### config.mk
export PLATFORM = ihp-sg13g2
export DESIGN_NAME = div_cmd_sequencer
export DESIGN_NICKNAME = d
export VERILOG_FILES = /design/src/rtl/div_cmd_sequencer.sv
export SDC_FILE = /design/constraint.sdc
export NUM_CORES = 1
export LEC_CHECK = 0
export BUFFER_PORTS_ARGS = -buffer_cell sg13g2_buf_2
export CORE_ASPECT_RATIO = 0.75
export CORE_MARGIN = 20
export CORE_UTILIZATION = 40
export DETAILED_ROUTE_END_ITERATION = 10
export GPL_TIMING_DRIVEN = 0
export PLACE_DENSITY = 0.68
export SYNTH_ARGS = -nofsm -noshare
export SYNTH_HDL_FRONTEND = slang
export SYNTH_SLANG_ARGS = --single-unit
### constraint.sdc
create_clock -name Clock -period 4.3 [get_ports Clock]
set_input_delay 0.215 -clock Clock [delete_from_list [all_inputs] [get_ports Clock]]
set_output_delay 0.215 -clock Clock [all_outputs]
set_load 0.05 [all_outputs]
### src/rtl/div_cmd_sequencer.sv
// Queues dividend/divisor pairs and sequences them one at a time through an external divider,
// holding each result until consumed. Divide-by-zero is answered locally; a hung divider times out.
module div_cmd_sequencer #(
   parameter int DEPTH   = 4,
   parameter int TIMEOUT = 32
) (
   input  logic       Clock,
   input  logic       nReset,
   input  logic       InValid,
   output logic       InReady,
   input  logic [7:0] InDividend,
   input  logic [7:0] InDivisor,
   output logic       Req,
   output logic [7:0] Operand1,
   output logic [7:0] Operand2,
   input  logic       Done,
   input  logic [7:0] Quotient,
   input  logic [7:0] Remainder,
   output logic       OutValid,
   input  logic       OutReady,
   output logic [7:0] OutQuotient,
   output logic [7:0] OutRemainder,
   output logic       OutDivZero,
   output logic       OutTimeout
);

   localparam int AW = $clog2(DEPTH);
   localparam int TW = $clog2(TIMEOUT + 1);

   typedef enum logic [1:0] {IDLE, ISSUE, WAIT, HOLD} state_t;

   state_t          state_reg;
   logic [15:0]     fifo_mem [DEPTH];
   logic [AW-1:0]   wr_ptr_reg;
   logic [AW-1:0]   rd_ptr_reg;
   logic [AW:0]     count_reg;
   logic [TW-1:0]   tmo_reg;
   logic            done_low_reg;
   logic            req_reg;
   logic [7:0]      op1_reg;
   logic [7:0]      op2_reg;
   logic            out_valid_reg;
   logic [7:0]      out_q_reg;
   logic [7:0]      out_r_reg;
   logic            out_dz_reg;
   logic            out_to_reg;
   logic            push;
   logic            pop;
   logic [15:0]     head;

   assign InReady = (count_reg < (AW+1)'(DEPTH));
   assign push    = InValid & InReady;
   assign pop     = (state_reg == IDLE) && (count_reg != '0) && !out_valid_reg;
   assign head    = fifo_mem[rd_ptr_reg];

   assign Req          = req_reg;
   assign Operand1     = op1_reg;
   assign Operand2     = op2_reg;
   assign OutValid     = out_valid_reg;
   assign OutQuotient  = out_q_reg;
   assign OutRemainder = out_r_reg;
   assign OutDivZero   = out_dz_reg;
   assign OutTimeout   = out_to_reg;

   always_ff @(posedge Clock) begin
      if (push)
         fifo_mem[wr_ptr_reg] <= {InDividend, InDivisor};
   end

   always_ff @(posedge Clock or negedge nReset) begin
      if (!nReset) begin
         wr_ptr_reg <= '0;
         rd_ptr_reg <= '0;
         count_reg  <= '0;
      end else begin
         if (push)
            wr_ptr_reg <= wr_ptr_reg + 1'b1;
         if (pop)
            rd_ptr_reg <= rd_ptr_reg + 1'b1;
         case ({push, pop})
            2'b10:   count_reg <= count_reg + 1'b1;
            2'b01:   count_reg <= count_reg - 1'b1;
            default: count_reg <= count_reg;
         endcase
      end
   end

   always_ff @(posedge Clock or negedge nReset) begin
      if (!nReset) begin
         state_reg     <= IDLE;
         tmo_reg       <= '0;
         done_low_reg  <= 1'b0;
         req_reg       <= 1'b0;
         op1_reg       <= '0;
         op2_reg       <= '0;
         out_valid_reg <= 1'b0;
         out_q_reg     <= '0;
         out_r_reg     <= '0;
         out_dz_reg    <= 1'b0;
         out_to_reg    <= 1'b0;
      end else begin
         case (state_reg)
            IDLE: begin
               if (pop) begin
                  if (head[7:0] == 8'h00) begin
                     out_q_reg     <= 8'hFF;
                     out_r_reg     <= head[15:8];
                     out_dz_reg    <= 1'b1;
                     out_to_reg    <= 1'b0;
                     out_valid_reg <= 1'b1;
                     state_reg     <= HOLD;
                  end else begin
                     op1_reg   <= head[15:8];
                     op2_reg   <= head[7:0];
                     req_reg   <= 1'b1;
                     state_reg <= ISSUE;
                  end
               end
            end
            ISSUE: begin
               // Done still high here is the previous operation's level; only a low counts.
               req_reg      <= 1'b0;
               tmo_reg      <= '0;
               done_low_reg <= !Done;
               state_reg    <= WAIT;
            end
            WAIT: begin
               if (done_low_reg && Done) begin
                  out_q_reg     <= Quotient;
                  out_r_reg     <= Remainder;
                  out_dz_reg    <= 1'b0;
                  out_to_reg    <= 1'b0;
                  out_valid_reg <= 1'b1;
                  state_reg     <= HOLD;
               end else if (tmo_reg == TW'(TIMEOUT - 1)) begin
                  out_q_reg     <= 8'h00;
                  out_r_reg     <= 8'h00;
                  out_dz_reg    <= 1'b0;
                  out_to_reg    <= 1'b1;
                  out_valid_reg <= 1'b1;
                  state_reg     <= HOLD;
               end else begin
                  tmo_reg <= tmo_reg + 1'b1;
                  if (!Done)
                     done_low_reg <= 1'b1;
               end
            end
            HOLD: begin
               if (OutReady) begin
                  out_valid_reg <= 1'b0;
                  state_reg     <= IDLE;
               end
            end
            default: state_reg <= IDLE;
         endcase
      end
   end

endmodule

-- After elaboration in Yosys (flattened, before gate mapping)
Memory sizes are Yosys's and may differ from the RTL's.
Index checks and enable logic that the tools add are counted.
W data, S select, Z words.
- $add $sub $neg: 5
- magnitude comparators: 1
- eq/ne operators: 14
- muxes and demuxes: 41
- bitwise logic cells: 2
- reduce and logical (&&, ||, !) cells: 20
- operators by type and width (operator ; count):
    $mux W8 ; 7
    $pmux W8 S2 ; 2
    $mux W1 ; 17
    $mux W6 ; 2
    $ne A2 B2 Y1 const B ; 6
    $pmux W6 S2 ; 1
    $reduce_and A3 Y1 ; 4
    $mux W2 ; 5
    $logic_not A8 Y1 ; 1
    $pmux W1 S2 ; 4
    $pmux W2 S4 ; 1
    $reduce_and A4 Y1 ; 2
    $reduce_bool A2 Y1 ; 4
    $add A6 B1 Y6 const B ; 1
    $eq A2 B2 Y1 const B ; 3
    $eq A6 B5 Y1 const B ; 1
    $pmux W3 S2 ; 1
    $reduce_bool A3 Y1 ; 2
    $reduce_and A5 Y1 ; 1
    $add A2 B1 Y2 const B ; 2
    $eq A2 B1 Y1 const B ; 2
    $add A3 B1 Y3 const B ; 1
    $logic_and A1 B1 Y1 ; 3
    $lt A3 B3 Y1 const B ; 1
    8 further kinds ; 9
- bits in registers: 52
- bits in writable memories: 64
- input bits: 37
- output and inout bits: 37
- memories kept: 1
- memories (memory ; words ; bits a word ; read ports ; clocked after Yosys merged registers in ; write ports ; line ; source):
    fifo_mem ; 4 ; 16 ; 1 ; 0 ; 1 ; 33 ; logic [15:0] fifo_mem [DEPTH];

-- Depth between registers and ports, before layout
Gate-level depths: netlist of run 1.
- depth after elaboration: 5
- gate-level depth with buffers: 10
- depth with buffers taken out: 5

-- Worst setup path before layout of run 1
Ideal clock, no wire load.
- path kind: register to register
- start: reg rd_ptr_reg[0]
- end: reg out_to_reg (netlist: OutTimeout)
- arrival: 1225 ps
- required time: 4181 ps
- path slack: 2956 ps
- stages on the path, launching flop included: 10
- buffers on the path: 4
- cell sequence: dfrbpq_1 -> buf_16 -> mux4_1 -> nor4_2 -> and2_2 -> buf_8 -> o21ai_1 -> buf_8 -> buf_16 -> a21o_1
- longest elaborated chain between the ends: 4
- RTL lines (item ; line ; source):
    start, declared ; 35 ; logic [AW-1:0] rd_ptr_reg;
    start signal, assigned ; 79 ; rd_ptr_reg <= rd_ptr_reg + 1'b1;
    $mem_v2 Z4 W16 ; n/a ;
    $logic_not A8 Y1 ; 105 ; if (head[7:0] == 8'h00) begin
    $ne A2 B1 Y1 (no line) ; n/a ;
    $reduce_and A4 Y1 (no line) ; n/a ;
    end signal, assigned ; 100 ; out_to_reg <= 1'b0;
    end signal, assigned ; 109 ; out_to_reg <= 1'b0;
    end signal, assigned ; 132 ; out_to_reg <= 1'b0;
    end, declared ; 46 ; logic out_to_reg;
Every way passes these cells.
A chain may end at the register's enable or synchronous reset.

-- Worst setup path after layout of run 1
Same ends and word-level chain as after synthesis.

==> results of run 1 <==
==> logic make-up (layout without fill, tap and decap cells) <==
| group | after synthesis | after routing | share of synthesized area |
|---|---|---|---|
| AOI/OAI and AO/OA | 57 | 57 | 0.0586 |
| xor gates and xnor gates | 7 | 7 | 0.0105 |
| buffers and inverters | 52 | 211 | 0.0574 |
| DFF | 116 | 116 | 0.589 |
| muxes | 104 | 104 | 0.229 |
| other | 1 | 64 | 0.000753 |
| and+or+nand+nor | 55 | 55 | 0.0547 |
==> Yosys cell counts (2+ instances only) <==
cell type  instances  share of area
buf_1              9         0.0068
mux2_1            88           0.17
nor4_2             2         0.0045
or2_1              2         0.0019
nor2_1            12         0.0090
xor2_1             3         0.0045
a221oi_1           2         0.0030
buf_8              8          0.020
nor3_1            12          0.011
dfrbpq_1         116           0.59
buf_2              8         0.0075
mux4_1            16          0.063
o21ai_1           27          0.025
nor4_1             2         0.0023
or3_1              3         0.0040
inv_1             25          0.014
buf_16             2         0.0094
a22oi_1           19          0.021
a21oi_1            8         0.0075
nand4_1            3         0.0034
and2_1             2         0.0019
xnor2_1            4         0.0060
nand3_1            2         0.0019
nand2_1            7         0.0053
==> layout make-up <==
cell class                 instances  area, um^2
inverter                          25         136
clock inverter                    12        65.3
fill                            1197       10500
tie                               64         464
timing repair buffer              98         844
sequential                       116        5680
multi-input combinational        223        3400
buffer                            27         417
clock buffer                      49        1500
==> how the worst max path moves through the flow <==
| stage | cells after the start | endpoint | slack (ps) |
|---|---|---|---|
| 6_report | 12 | OutTimeout$_DFFE_PN0P_ | 1960 |
| 5_1_grt | 12 | OutTimeout$_DFFE_PN0P_ | 1810 |
| 4_1_cts | 12 | OutTimeout$_DFFE_PN0P_ | 1920 |
| 3_5_place_dp | 12 | OutQuotient[7]$_DFFE_PN0P_ | 1960 |
| 3_3_place_gp | 9 | OutTimeout$_DFFE_PN0P_ | 2800 |
| 2_1_floorplan | 9 | OutTimeout$_DFFE_PN0P_ | 2960 |
==> power by group through the flow <==
stage                     clock [mW]  sequential, mW  combinational, mW
after floorplan                    0            2.32              0.823
after CTS                       1.55            2.14               1.35
final                           1.54            2.14               1.34
after global placement             0            2.14               1.30
after global routing            1.61            2.17               1.44
after detailed placement           0            2.15               1.34
==> per-stage QoR <==
step | cells | power [mW] | setup slack (ps) | area, um^2 | util
after floorplan | 455 | 3.14 | 2960 | 10100 | -
after global placement | 528 | 3.43 | 2800 | 10800 | 0.468
after detailed placement | 553 | 3.49 | 1960 | 10900 | 0.476
after CTS | 614 | 5.04 | 1920 | 12500 | 0.544
after global routing | 614 | 5.21 | 1810 | 12500 | 0.544
final | 614 | 5.02 | 1960 | 12500 | 0.544
==> routing by layer <==
layer,up-vias,part of all wire,track usage
Metal5,-,0,0
Metal4,0,0.014,0
Metal3,59,0.44,0.104
Metal2,1683,0.55,0.159
Metal1,1902,-,-
==> metrics.md, run 1 <==
| Metric | Value |
|---|---|
| Status | `finished with violations` |
| Failing checks | `fanout limit` |
| Routed wl Metal4 | `260 um` |
| Critical path class | `flip-flop to flip-flop` |
| Critical Path Start | `rd_ptr_reg[0]$_DFFE_PN0P_` |
| Post-synthesis instance total | `392` |
| CP Launch Type | `flip-flop` |
| Slew margin rel. | `0.834` |
| Clock Sinks | `116` |
| Final hold vios | `0` |
| Reg-to-reg endpoint | `OutTimeout$_DFFE_PN0P_` |
| DRC viols | `0` |
| Hold_ws | `39.4 ps` |
| Port Buffers | `73` |
| Worst path slowest cell | `mux4_1` |
| Ports | `74` |
| Worst skew pair latency | `360 ps` |
| GRT Util Overall | `0.0642` |
| Iteration-0 DRC Markers | `120` |
| Placer Congestion | `0.476` |
| Post-Route WL | `18.1 mm` |
| Max-fanout violation count | `1` |
| Core Region | `23000 um^2` |
| Fin crit share | `0.544` |
| Vias per cell | `approximately 6` |
| Vias in the first global route | `3966` |
| RSZ-0062 raised after global routing | `no` |
| Max Cap Viol | `0` |
| Most flops, register | `fifo_mem` |
| Seq pwr share | `0.426` |
| Metal3 WL | `7.87 mm` |
| Gr ovfl total | `0` |
| Syn Area/Cell | `24.6 um^2` |
| CP most frequent cell | `buf_1` |
| DRT antenna net count | `0` |
| Most common cell after layout, fill and taps aside | `dfrbpq_1` |
| CP required | `4540 ps` |
| Hold-fix buffers, CTS | `0` |
| Most frequent cells in the layout | `116 x dfrbpq_1, 88 x mux2_1, 81 x buf_2, 64 x tiehi, 41 x buf_8` |
| Worst-path fanout max | `8` |
| Starting Density | `0.419` |
| Placement row count | `34` |
| Clk root buf | `buf_8` |
| Worst stage delay on the critical path | `370 ps` |
| First-pass GRT wire length | `27.9 mm` |
| CTS tree | `built` |
| Largest net degree at the start of global routing | `17` |
| Post-synthesis sequential area ratio | `0.589` |
| Critical Path Sink Type | `flip-flop` |
| CTS max path bufs | `3` |
| CTS H-tree lvls | `5` |
| Clock buffer count from CTS | `49` |
| Well Taps | `0` |
| Worst min-delay path startpoint | `OutReady` |
| Worst r2r src | `rd_ptr_reg[0]$_DFFE_PN0P_` |
| Worst path cell trace | `buf_16, buf_1, mux4_1, nor4_2, and2_2, buf_8, o21ai_1, buf_8, buf_1, buf_16, buf_1, a21o_1` |
| Hold Crit Class | `primary input to flip-flop` |
| Final Slew Violations | `0` |
| Clock transition at path regs | `~20 ps` |
| Initial antenna violation count | `0` |
| Synth unique cells | `34` |
| Leakage | `~750 nW` |
| Vert. Die Dim | `about 170 um` |
| Hpwl dp | `13.4 mm` |
| Main flop type after synthesis | `dfrbpq_1` |
| Wire per inst | `29.4 um` |
| First drt pass iteration count | `4` |
| N_diodes | `0` |
| Pint | `about 3.8 mW` |
| #FFs+latches synth | `116` |
| Layout Skew | `4.79 ps` |
| Chip width | `219 um` |
| Final setup viols | `0` |
| Post-CTS sizing | `0` |
| P&R area growth vs syn | `29.8%` |
| Share of layout cells above drive strength 1 | `0.236` |
| Hold Crit Endpoint | `state_reg[1]$_DFFE_PN0P_` |
| Worst-margin pin slew | `416 ps` |
| Worst Reg-to-Reg Cells | `12` |
| Top cell family by delay on the critical path | `buffers and inverters` |
| Number of synthesis warnings | `1` |
| WL Metal2 | `9.93 mm` |
| Vias | `between 3000 and 4000` |
| Setup_tns | `0 ps` |
| Pwr dens | `401 nW/um^2` |
| CP Buf/Inv Count | `7` |
| Worst R2R Setup Slack | `between 1500 and 2000 ps` |
| Fmax | `427 MHz` |
| Hold path depth | `2` |
| Post-layout min period | `2340 ps` |
| Combinational share of power | `0.267` |
| Layout Nets | `641` |
| Largest register FFs | `64` |
| Setup Buffers After CTS | `0` |
| Critical Path AT | `2580 ps` |
| Die area | `38300 um^2` |
| Sw Pwr | `about 1.2 mW` |
| Synthesized area | `9650 um^2` |
| Sw frac | `0.247` |
| Peak supply drop | `about 7.3 mV` |
| Clock power frac | `0.307` |
No activity file was read; power rests on OpenSTA's default activity.
==> run 2, diff against run 1 <==
- ABC_AREA: unset -> 1
- PLACE_DENSITY: 0.68 -> 0.7
- clock period: 4.3 -> 2 ns (I/O delays scaled with it)
==> metrics.md, run 2 <==
| Metric | Value |
|---|---|
| N_diodes | `0` |
| Worst R2R Setup Slack | `around 120 ps` |
| Number of synthesis warnings | `1` |
| Worst min-delay path startpoint | `InDivisor[0]` |
| Worst r2r src | `state_reg[0]$_DFFE_PN0P_` |
| Fin crit share | `0.940` |
| CP required | `2240 ps` |
| Ports | `74` |
| Pint | `just over 8 mW` |
| Failing checks | `fanout limit` |
| Largest cells by area after synthesis | `dfrbpq_1 57%, nand2_1 13%, o21ai_1 8.8%` |
| Starting Density | `0.415` |
| CTS H-tree lvls | `5` |
| Synth cell count leaders | `173 x nand2_1, 116 x dfrbpq_1, 97 x o21ai_1` |
| Layout Nets | `896` |
| Post-Route WL | `22.5 mm` |
| Post-layout min period | `1880 ps` |
| Iteration-0 DRC Markers | `roughly 170` |
| Placement row count | `35` |
| Sw Pwr | `3.56 mW` |
| WL Metal2 | `11.4 mm` |
| CTS max path bufs | `3` |
| Syn Area/Cell | `16.4 um^2` |
| Most frequent cells in the layout | `172 x nand2_1, 115 x dfrbpq_1, 97 x o21ai_1, 84 x buf_2, 64 x tiehi` |
| Core Region | `24100 um^2` |
| Chip width | `223 um` |
| Share of layout cells above drive strength 1 | `0.222` |
| DRC viols | `0` |
| Status | `finished with violations` |
| Die area | `39400 um^2` |
| Vias | `4824` |
| Critical Path AT | `~2100 ps` |
| CP Buf/Inv Count | `11` |
| Dpl ws | `-459 ps` |
| Post-synthesis instance total | `608` |
| Top sig layer | `Metal5` |
| Top-area cell type share of the netlist area | `0.569` |
| Port Buffers | `73` |
| GRT Util Overall | `0.0766` |
| Max-fanout violation count | `1` |
| Final worst slack | `approximately 120 ps` |
| Max Cap Viol | `0` |
| Final hold vios | `0` |
| Sw frac | `0.301` |
| Well Taps | `0` |
| XOR/XNOR share of the synthesized area | `0.00871` |
| Gr ovfl total | `0` |
| Clk root buf | `buf_8` |
| Vias in the first global route | `5049` |
| CTS tree | `built` |
| Clock power frac | `0.282` |
| Most flops, register | `fifo_mem` |
| Worst-margin pin slew | `between 200 and 300 ps` |
| Hold Crit Class | `primary input to flip-flop` |
| Synth unique cells | `26` |
| Clock buffer count from CTS | `49` |
| Worst skew pair latency | `roughly 370 ps` |
| Inst Count DP | `787` |
| Final setup viols | `0` |
| Hold_ws | `12.4 ps` |
| P&R area growth vs syn | `33.9%` |
| Vias per cell | `5.55` |
| RSZ-0062 raised after global routing | `no` |
| Post-synthesis simple-gate area fraction | `0.216` |
| Fmax | `532 MHz` |
| #FFs+latches synth | `roughly 120` |
| Initial antenna violation count | `0` |
| Critical Path Sink Type | `flip-flop` |
| Compound-cell area share of the yosys netlist | `0.131` |
| Clock transition at path regs | `20 ps` |
| Worst path slowest cell | `dfrbpq_1` |
| Multiplexer share of the synthesized area | `0` |
| Main combinational cell family by area after synthesis | `simple AND/OR/NAND/NOR gates` |
| Critical path class | `flip-flop to flip-flop` |
| CP Launch Type | `flip-flop` |
| Hpwl dp | `16.7 mm` |
| Fillers | `1341` |
| Critical Path Start | `state_reg[0]$_DFFE_PN0P_` |
| Leakage | `764 nW` |
| Largest net degree at the start of global routing | `17` |
| Metal3 WL | `10.6 mm` |
| Post-synthesis sequential area ratio | `0.569` |
| Worst path cell trace | `buf_16, nor2_2, buf_8, buf_4, inv_4, buf_2, nor2_2, nand2_2, nand2_2, nor2_2, buf_8, buf_2, nand2_2, buf_8, buf_4, buf_16, buf_4, nand2_2, nand2_2` |
| Area leader, netlist | `dfrbpq_1` |
| Peak supply drop | `9.88 mV` |
| Routed wl Metal4 | `around 420 um` |
| Largest register FFs | `64` |
| Wire per inst | `25.9 um` |
| CP most frequent cell | `nand2_2` |
| Synthesized area | `~10000 um^2` |
| Worst-path fanout max | `8` |
| Main flop type after synthesis | `dfrbpq_1` |
| Clock Sinks | `between 100 and 150` |
| Most frequent cell after synthesis | `nand2_1` |
| Worst stage delay on the critical path | `roughly 200 ps` |
| Slew margin rel. | `0.894` |
| Layout Skew | `11.5 ps` |
| Vert. Die Dim | `177 um` |
| Top cell family by delay on the critical path | `buffers and inverters` |
| Most common cell after layout, fill and taps aside | `nand2_1` |
| Combinational share of power | `0.306` |
| Seq pwr share | `0.413` |
| First drt pass iteration count | `4` |
| Final Slew Violations | `0` |
| Post-route insts no fill | `869` |
| Placer Congestion | `approximately 0.5` |
| Pwr dens | `885 nW/um^2` |
| First-pass GRT wire length | `34.3 mm` |
| DRT antenna net count | `0` |
| Power, Total | `11.8 mW` |
[run 2: changes by cell type after synthesis, sizes merged, moves of 3 or more]
cell   before  now
a22oi      19   10
nand2       8  199
buf        27   39
nor3       12    0
a21o        1    9
nor4        4    0
mux4       16    0
nand3       2   49
mux2       88    0
and2        3    0
inv        25   42
o21ai      27   97
or3         3    0
a21oi       8   22
[run 2: timing repair]
action / 4_1_cts / 5_1_grt
cloned: 0 / 0
resized for setup: 11 / 8
setup endpoints to repair: 18 / 10
pin swaps: 3 / 1
hold buffers: 19 / 0
endpoints found under the hold margin: 62 / 0
setup buffers: 2 / 0
[run 2: area by class of cell]
| type | count | area [um^2] | area share |
|---|---|---|---|
| Buffer | 39 | 506 | 0.0378 |
| Clock buffer | 49 | 1500 | 0.112 |
| Clock inverter | 12 | 65.3 | 0.00488 |
| Inverter | 42 | 249 | 0.0186 |
| Multi-Input combinational cell | 410 | 3560 | 0.266 |
| Sequential cell | 116 | 5680 | 0.425 |
| Tie cell | 64 | 464 | 0.0347 |
| Timing Repair Buffer | 137 | 1350 | 0.101 |
[run 2: per-layer routing]
metal | GRT usage | up-vias
Metal5 | 0 | -
Metal2 | 0.174 | 2225
Metal1 | - | 2525
Metal3 | 0.135 | 71
Metal4 | 0.000561 | 3
[run 2: logic make-up (layout without fill, tap and decap cells)]
| logic type | after synthesis | in the layout |
|---|---|---|
| buffers and inverters | 81 | 279 |
| AO/OA/AOI/OAI | 138 | 138 |
| AND/OR/NAND/NOR | 266 | 266 |
| other | 1 | 64 |
| flip-flops | 116 | 116 |
| XOR/XNOR | 6 | 6 |
[run 2: path summary, 6_finish.rpt]
check / cells past startpoint / endpoint
worst max register to register: 19 / OutRemainder[6]$_DFFE_PN0P_
min in group asynchronous: 2 / count_reg[2]$_DFFE_PN0P_
worst min register to register: 2 / OutQuotient[3]$_DFFE_PN0P_
worst min-delay path: 3 / fifo_mem[1][0]$_DFFE_PP_
max in group asynchronous: 4 / OutRemainder[1]$_DFFE_PN0P_
worst max-delay path: 19 / OutRemainder[6]$_DFFE_PN0P_
[run 2: power groups by stage]
stage	clock network [mW]	registers [mW]	logic (mW)
floorplan	0	5.29	2.00
global placement	0	4.88	3.30
detailed placement	0	4.89	3.49
CTS	3.35	4.88	3.58
global route	3.47	4.96	3.94
finish	3.34	4.88	3.62
[run 2: per-stage QoR]
| stage | area, um^2 | TNS (ps) | utilization |
|---|---|---|---|
| after floorplan | 10500 | 0 | - |
| after global placement | 11100 | 0 | 0.462 |
| after detailed placement | 11400 | -4630 | 0.475 |
| after CTS | 13300 | 0 | 0.554 |
| after global routing | 13400 | 0 | 0.556 |
| final | 13400 | 0 | 0.556 |
[run 2: worst register-to-register path: stages, from the launching register on]
cell      delay (ps)
dfrbpq_1         200
buf_16            90
nor2_2            70
buf_8             80
buf_4            110
inv_4             40
buf_2            110
nor2_2           100
nand2_2           90
nand2_2           60
nor2_2            40
buf_8             70
buf_2            130
nand2_2           60
buf_8             70
buf_4            120
buf_16            90
buf_4            130
nand2_2           60
nand2_2           30
==> run 3, diff against run 2 <==
- CELL_PAD_IN_SITES_DETAIL_PLACEMENT: unset -> 0
- CELL_PAD_IN_SITES_GLOBAL_PLACEMENT: unset -> 1
- PLACE_DENSITY: 0.7 -> 0.83
- SLEW_MARGIN: unset -> 10
==> metrics.md, run 3 (same netlist as run 2, synthesis figures left out) <==
| Metric | Value |
|---|---|
| Vias per cell | `around 5.6` |
| P&R area growth vs syn | `34.1%` |
| Placed cell areas | `11400 um^2` |
| Largest register FFs | `64` |
| CP required | `around 2200 ps` |
| CTS max path bufs | `3` |
| Clock transition at path regs | `20 ps` |
| Most flops, register | `fifo_mem` |
| Port Buffers | `between 70 and 80` |
| Max-fanout violation count | `1` |
| Most frequent cells in the layout | `172 x nand2_1, 115 x dfrbpq_1, 97 x o21ai_1, 84 x buf_2, 64 x tiehi` |
| First-pass GRT wire length | `36.7 mm` |
| Final setup viols | `0` |
| Iteration-0 DRC Markers | `212` |
| DRT antenna net count | `0` |
| Critical Path Sink Type | `flip-flop` |
| Worst path slowest cell | `dfrbpq_1` |
| Wire per inst | `27.5 um` |
| Grt Metal2 use | `0.190` |
| WL Metal2 | `between 10 and 15 mm` |
| Fmax | `532 MHz` |
| Fin area | `13400 um^2` |
| Worst R2R Setup Slack | `120 ps` |
| Worst Reg-to-Reg Cells | `17` |
| CTS tree | `built` |
| CP Launch Type | `flip-flop` |
| N_diodes | `0` |
| Reg-to-reg endpoint | `OutQuotient[7]$_DFFE_PN0P_` |
| Failing checks | `fanout limit` |
| Most common cell after layout, fill and taps aside | `nand2_1` |
| Worst-margin pin slew | `293 ps` |
| DRC viols | `0` |
| Vias in the first global route | `5101` |
| Critical path class | `flip-flop to flip-flop` |
| Gr ovfl total | `0` |
| Placement row count | `35` |
| Leakage | `764 nW` |
| Worst min-delay path startpoint | `InDividend[7]` |
| Worst r2r src | `rd_ptr_reg[1]$_DFFE_PN0P_` |
| Die area | `39400 um^2` |
| Vert. Die Dim | `177 um` |
| Vias | `4902` |
| Layout Skew | `5.87 ps` |
| Routed wl Metal4 | `603 um` |
| Core Region | `24100 um^2` |
| Final Slew Violations | `0` |
| Post-layout min period | `roughly 1900 ps` |
| Worst path cell trace | `buf_4, buf_2, inv_4, buf_4, buf_4, nand3_1, nand2_1, nand2_1, nor2_1, nand2_2, nand2_2, buf_8, buf_2, buf_8, buf_2, nand3_1, nand2_2` |
| RSZ-0062 raised after global routing | `no` |
| Share of layout cells above drive strength 1 | `0.222` |
| Grt peak-use layer | `Metal2` |
| Hold Crit Endpoint | `fifo_mem[1][15]$_DFFE_PP_` |
| Max Cap Viol | `0` |
| Worst stage delay on the critical path | `170 ps` |
| GR Layer Usage Metal3 | `0.144` |
| Hold path depth | `3` |
| Hold_ws | `8.45 ps` |
| Final hold vios | `0` |
| Critical Path AT | `about 2100 ps` |
| Critical Path Start | `rd_ptr_reg[1]$_DFFE_PN0P_` |
| Well Taps | `0` |
| Grt Metal4 use | `0.00213` |
| Worst-path fanout max | `8` |
| Worst skew pair latency | `360 ps` |
| Clock Sinks | `116` |
| Initial antenna violation count | `0` |
| Starting Density | `0.415` |
| Hold Crit Class | `primary input to flip-flop` |
| Fin crit share | `0.939` |
| Dpl ws | `-511 ps` |
| Status | `finished with violations` |
| CTS H-tree lvls | `5` |
| Placer Congestion | `0.491` |
| GRT Util Overall | `0.0829` |
| Clk root buf | `buf_8` |
| Final worst slack | `121 ps` |
| Clock buffer count from CTS | `49` |
| Peak supply drop | `16.4 mV` |
| Metal3 WL | `11.2 mm` |
| First drt pass iteration count | `4` |
| Chip width | `between 200 and 250 um` |
| Ports | `between 70 and 80` |
| Layout Nets | `around 900` |
| Largest net degree at the start of global routing | `17` |
| Hpwl dp | `between 15 and 20 mm` |
| Slew margin rel. | `0.883` |
| Post-Route WL | `between 20 and 25 mm` |
| Pwr dens | `890 nW/um^2` |
==> run 3: cell count changes in the layout (fill, tap and decap cells not counted), sizes merged <==
cell	delta
buf	+1
dlygate4sd3	+1
==> run 3: metrics by stage <==
stage	utilization	cells	total power, mW	setup TNS, ps
floorplan	-	671	7.29	0
global placement	0.462	744	8.18	0
detailed placement	0.475	787	8.45	-5230
CTS	0.555	869	11.9	0
global route	0.557	871	12.5	0
finish	0.557	871	11.9	0
==> run 3: worst max path at each step <==
stage | to | cells after the start
5_1_grt | OutQuotient[7]$_DFFE_PN0P_ | 17
3_3_place_gp | OutRemainder[6]$_DFFE_PN0P_ | 10
4_1_cts | OutQuotient[7]$_DFFE_PN0P_ | 19
2_1_floorplan | OutQuotient[0]$_DFFE_PN0P_ | 12
6_report | OutQuotient[7]$_DFFE_PN0P_ | 17
3_5_place_dp | OutQuotient[7]$_DFFE_PN0P_ | 19
==> run 3: critical path: cells and delay by family (launching register included) <==
kind | cells | cell delay (ps)
AND/OR/NAND/NOR | 8 | 640
buffers and inverters | 9 | 940
flip-flops | 1 | 170
==> run 3: layout make-up <==
| type | instances | area (um^2) |
|---|---|---|
| multi-input combinational | 410 | 3560 |
| buffer | 39 | 506 |
| clock buffer | 49 | 1500 |
| sequential | 116 | 5680 |
| tie | 64 | 464 |
| timing repair buffer | 139 | 1370 |
| clock inverter | 12 | 65.3 |
| fill | 1332 | 10700 |
| inverter | 42 | 249 |
==> run 3: what timing repair did <==
item	CTS	global route
endpoints found under the setup margin	17	9
pin swaps	1	0
hold buffers	20	0
endpoints found under the hold margin	63	0
gates resized for setup	11	8
setup buffers	1	2
==> run 3: metal layers <==
layer   share of wire  vias up
Metal5         0.0073        -
Metal4          0.025        8
Metal3           0.47       95
Metal2           0.50     2261
Metal1              -     2538
==> run 3: power breakdown <==
group | internal, mW | switching, mW
Clock | 2.38 | 0.958
Combinational | 1.37 | 2.33
Sequential | 4.53 | 0.361
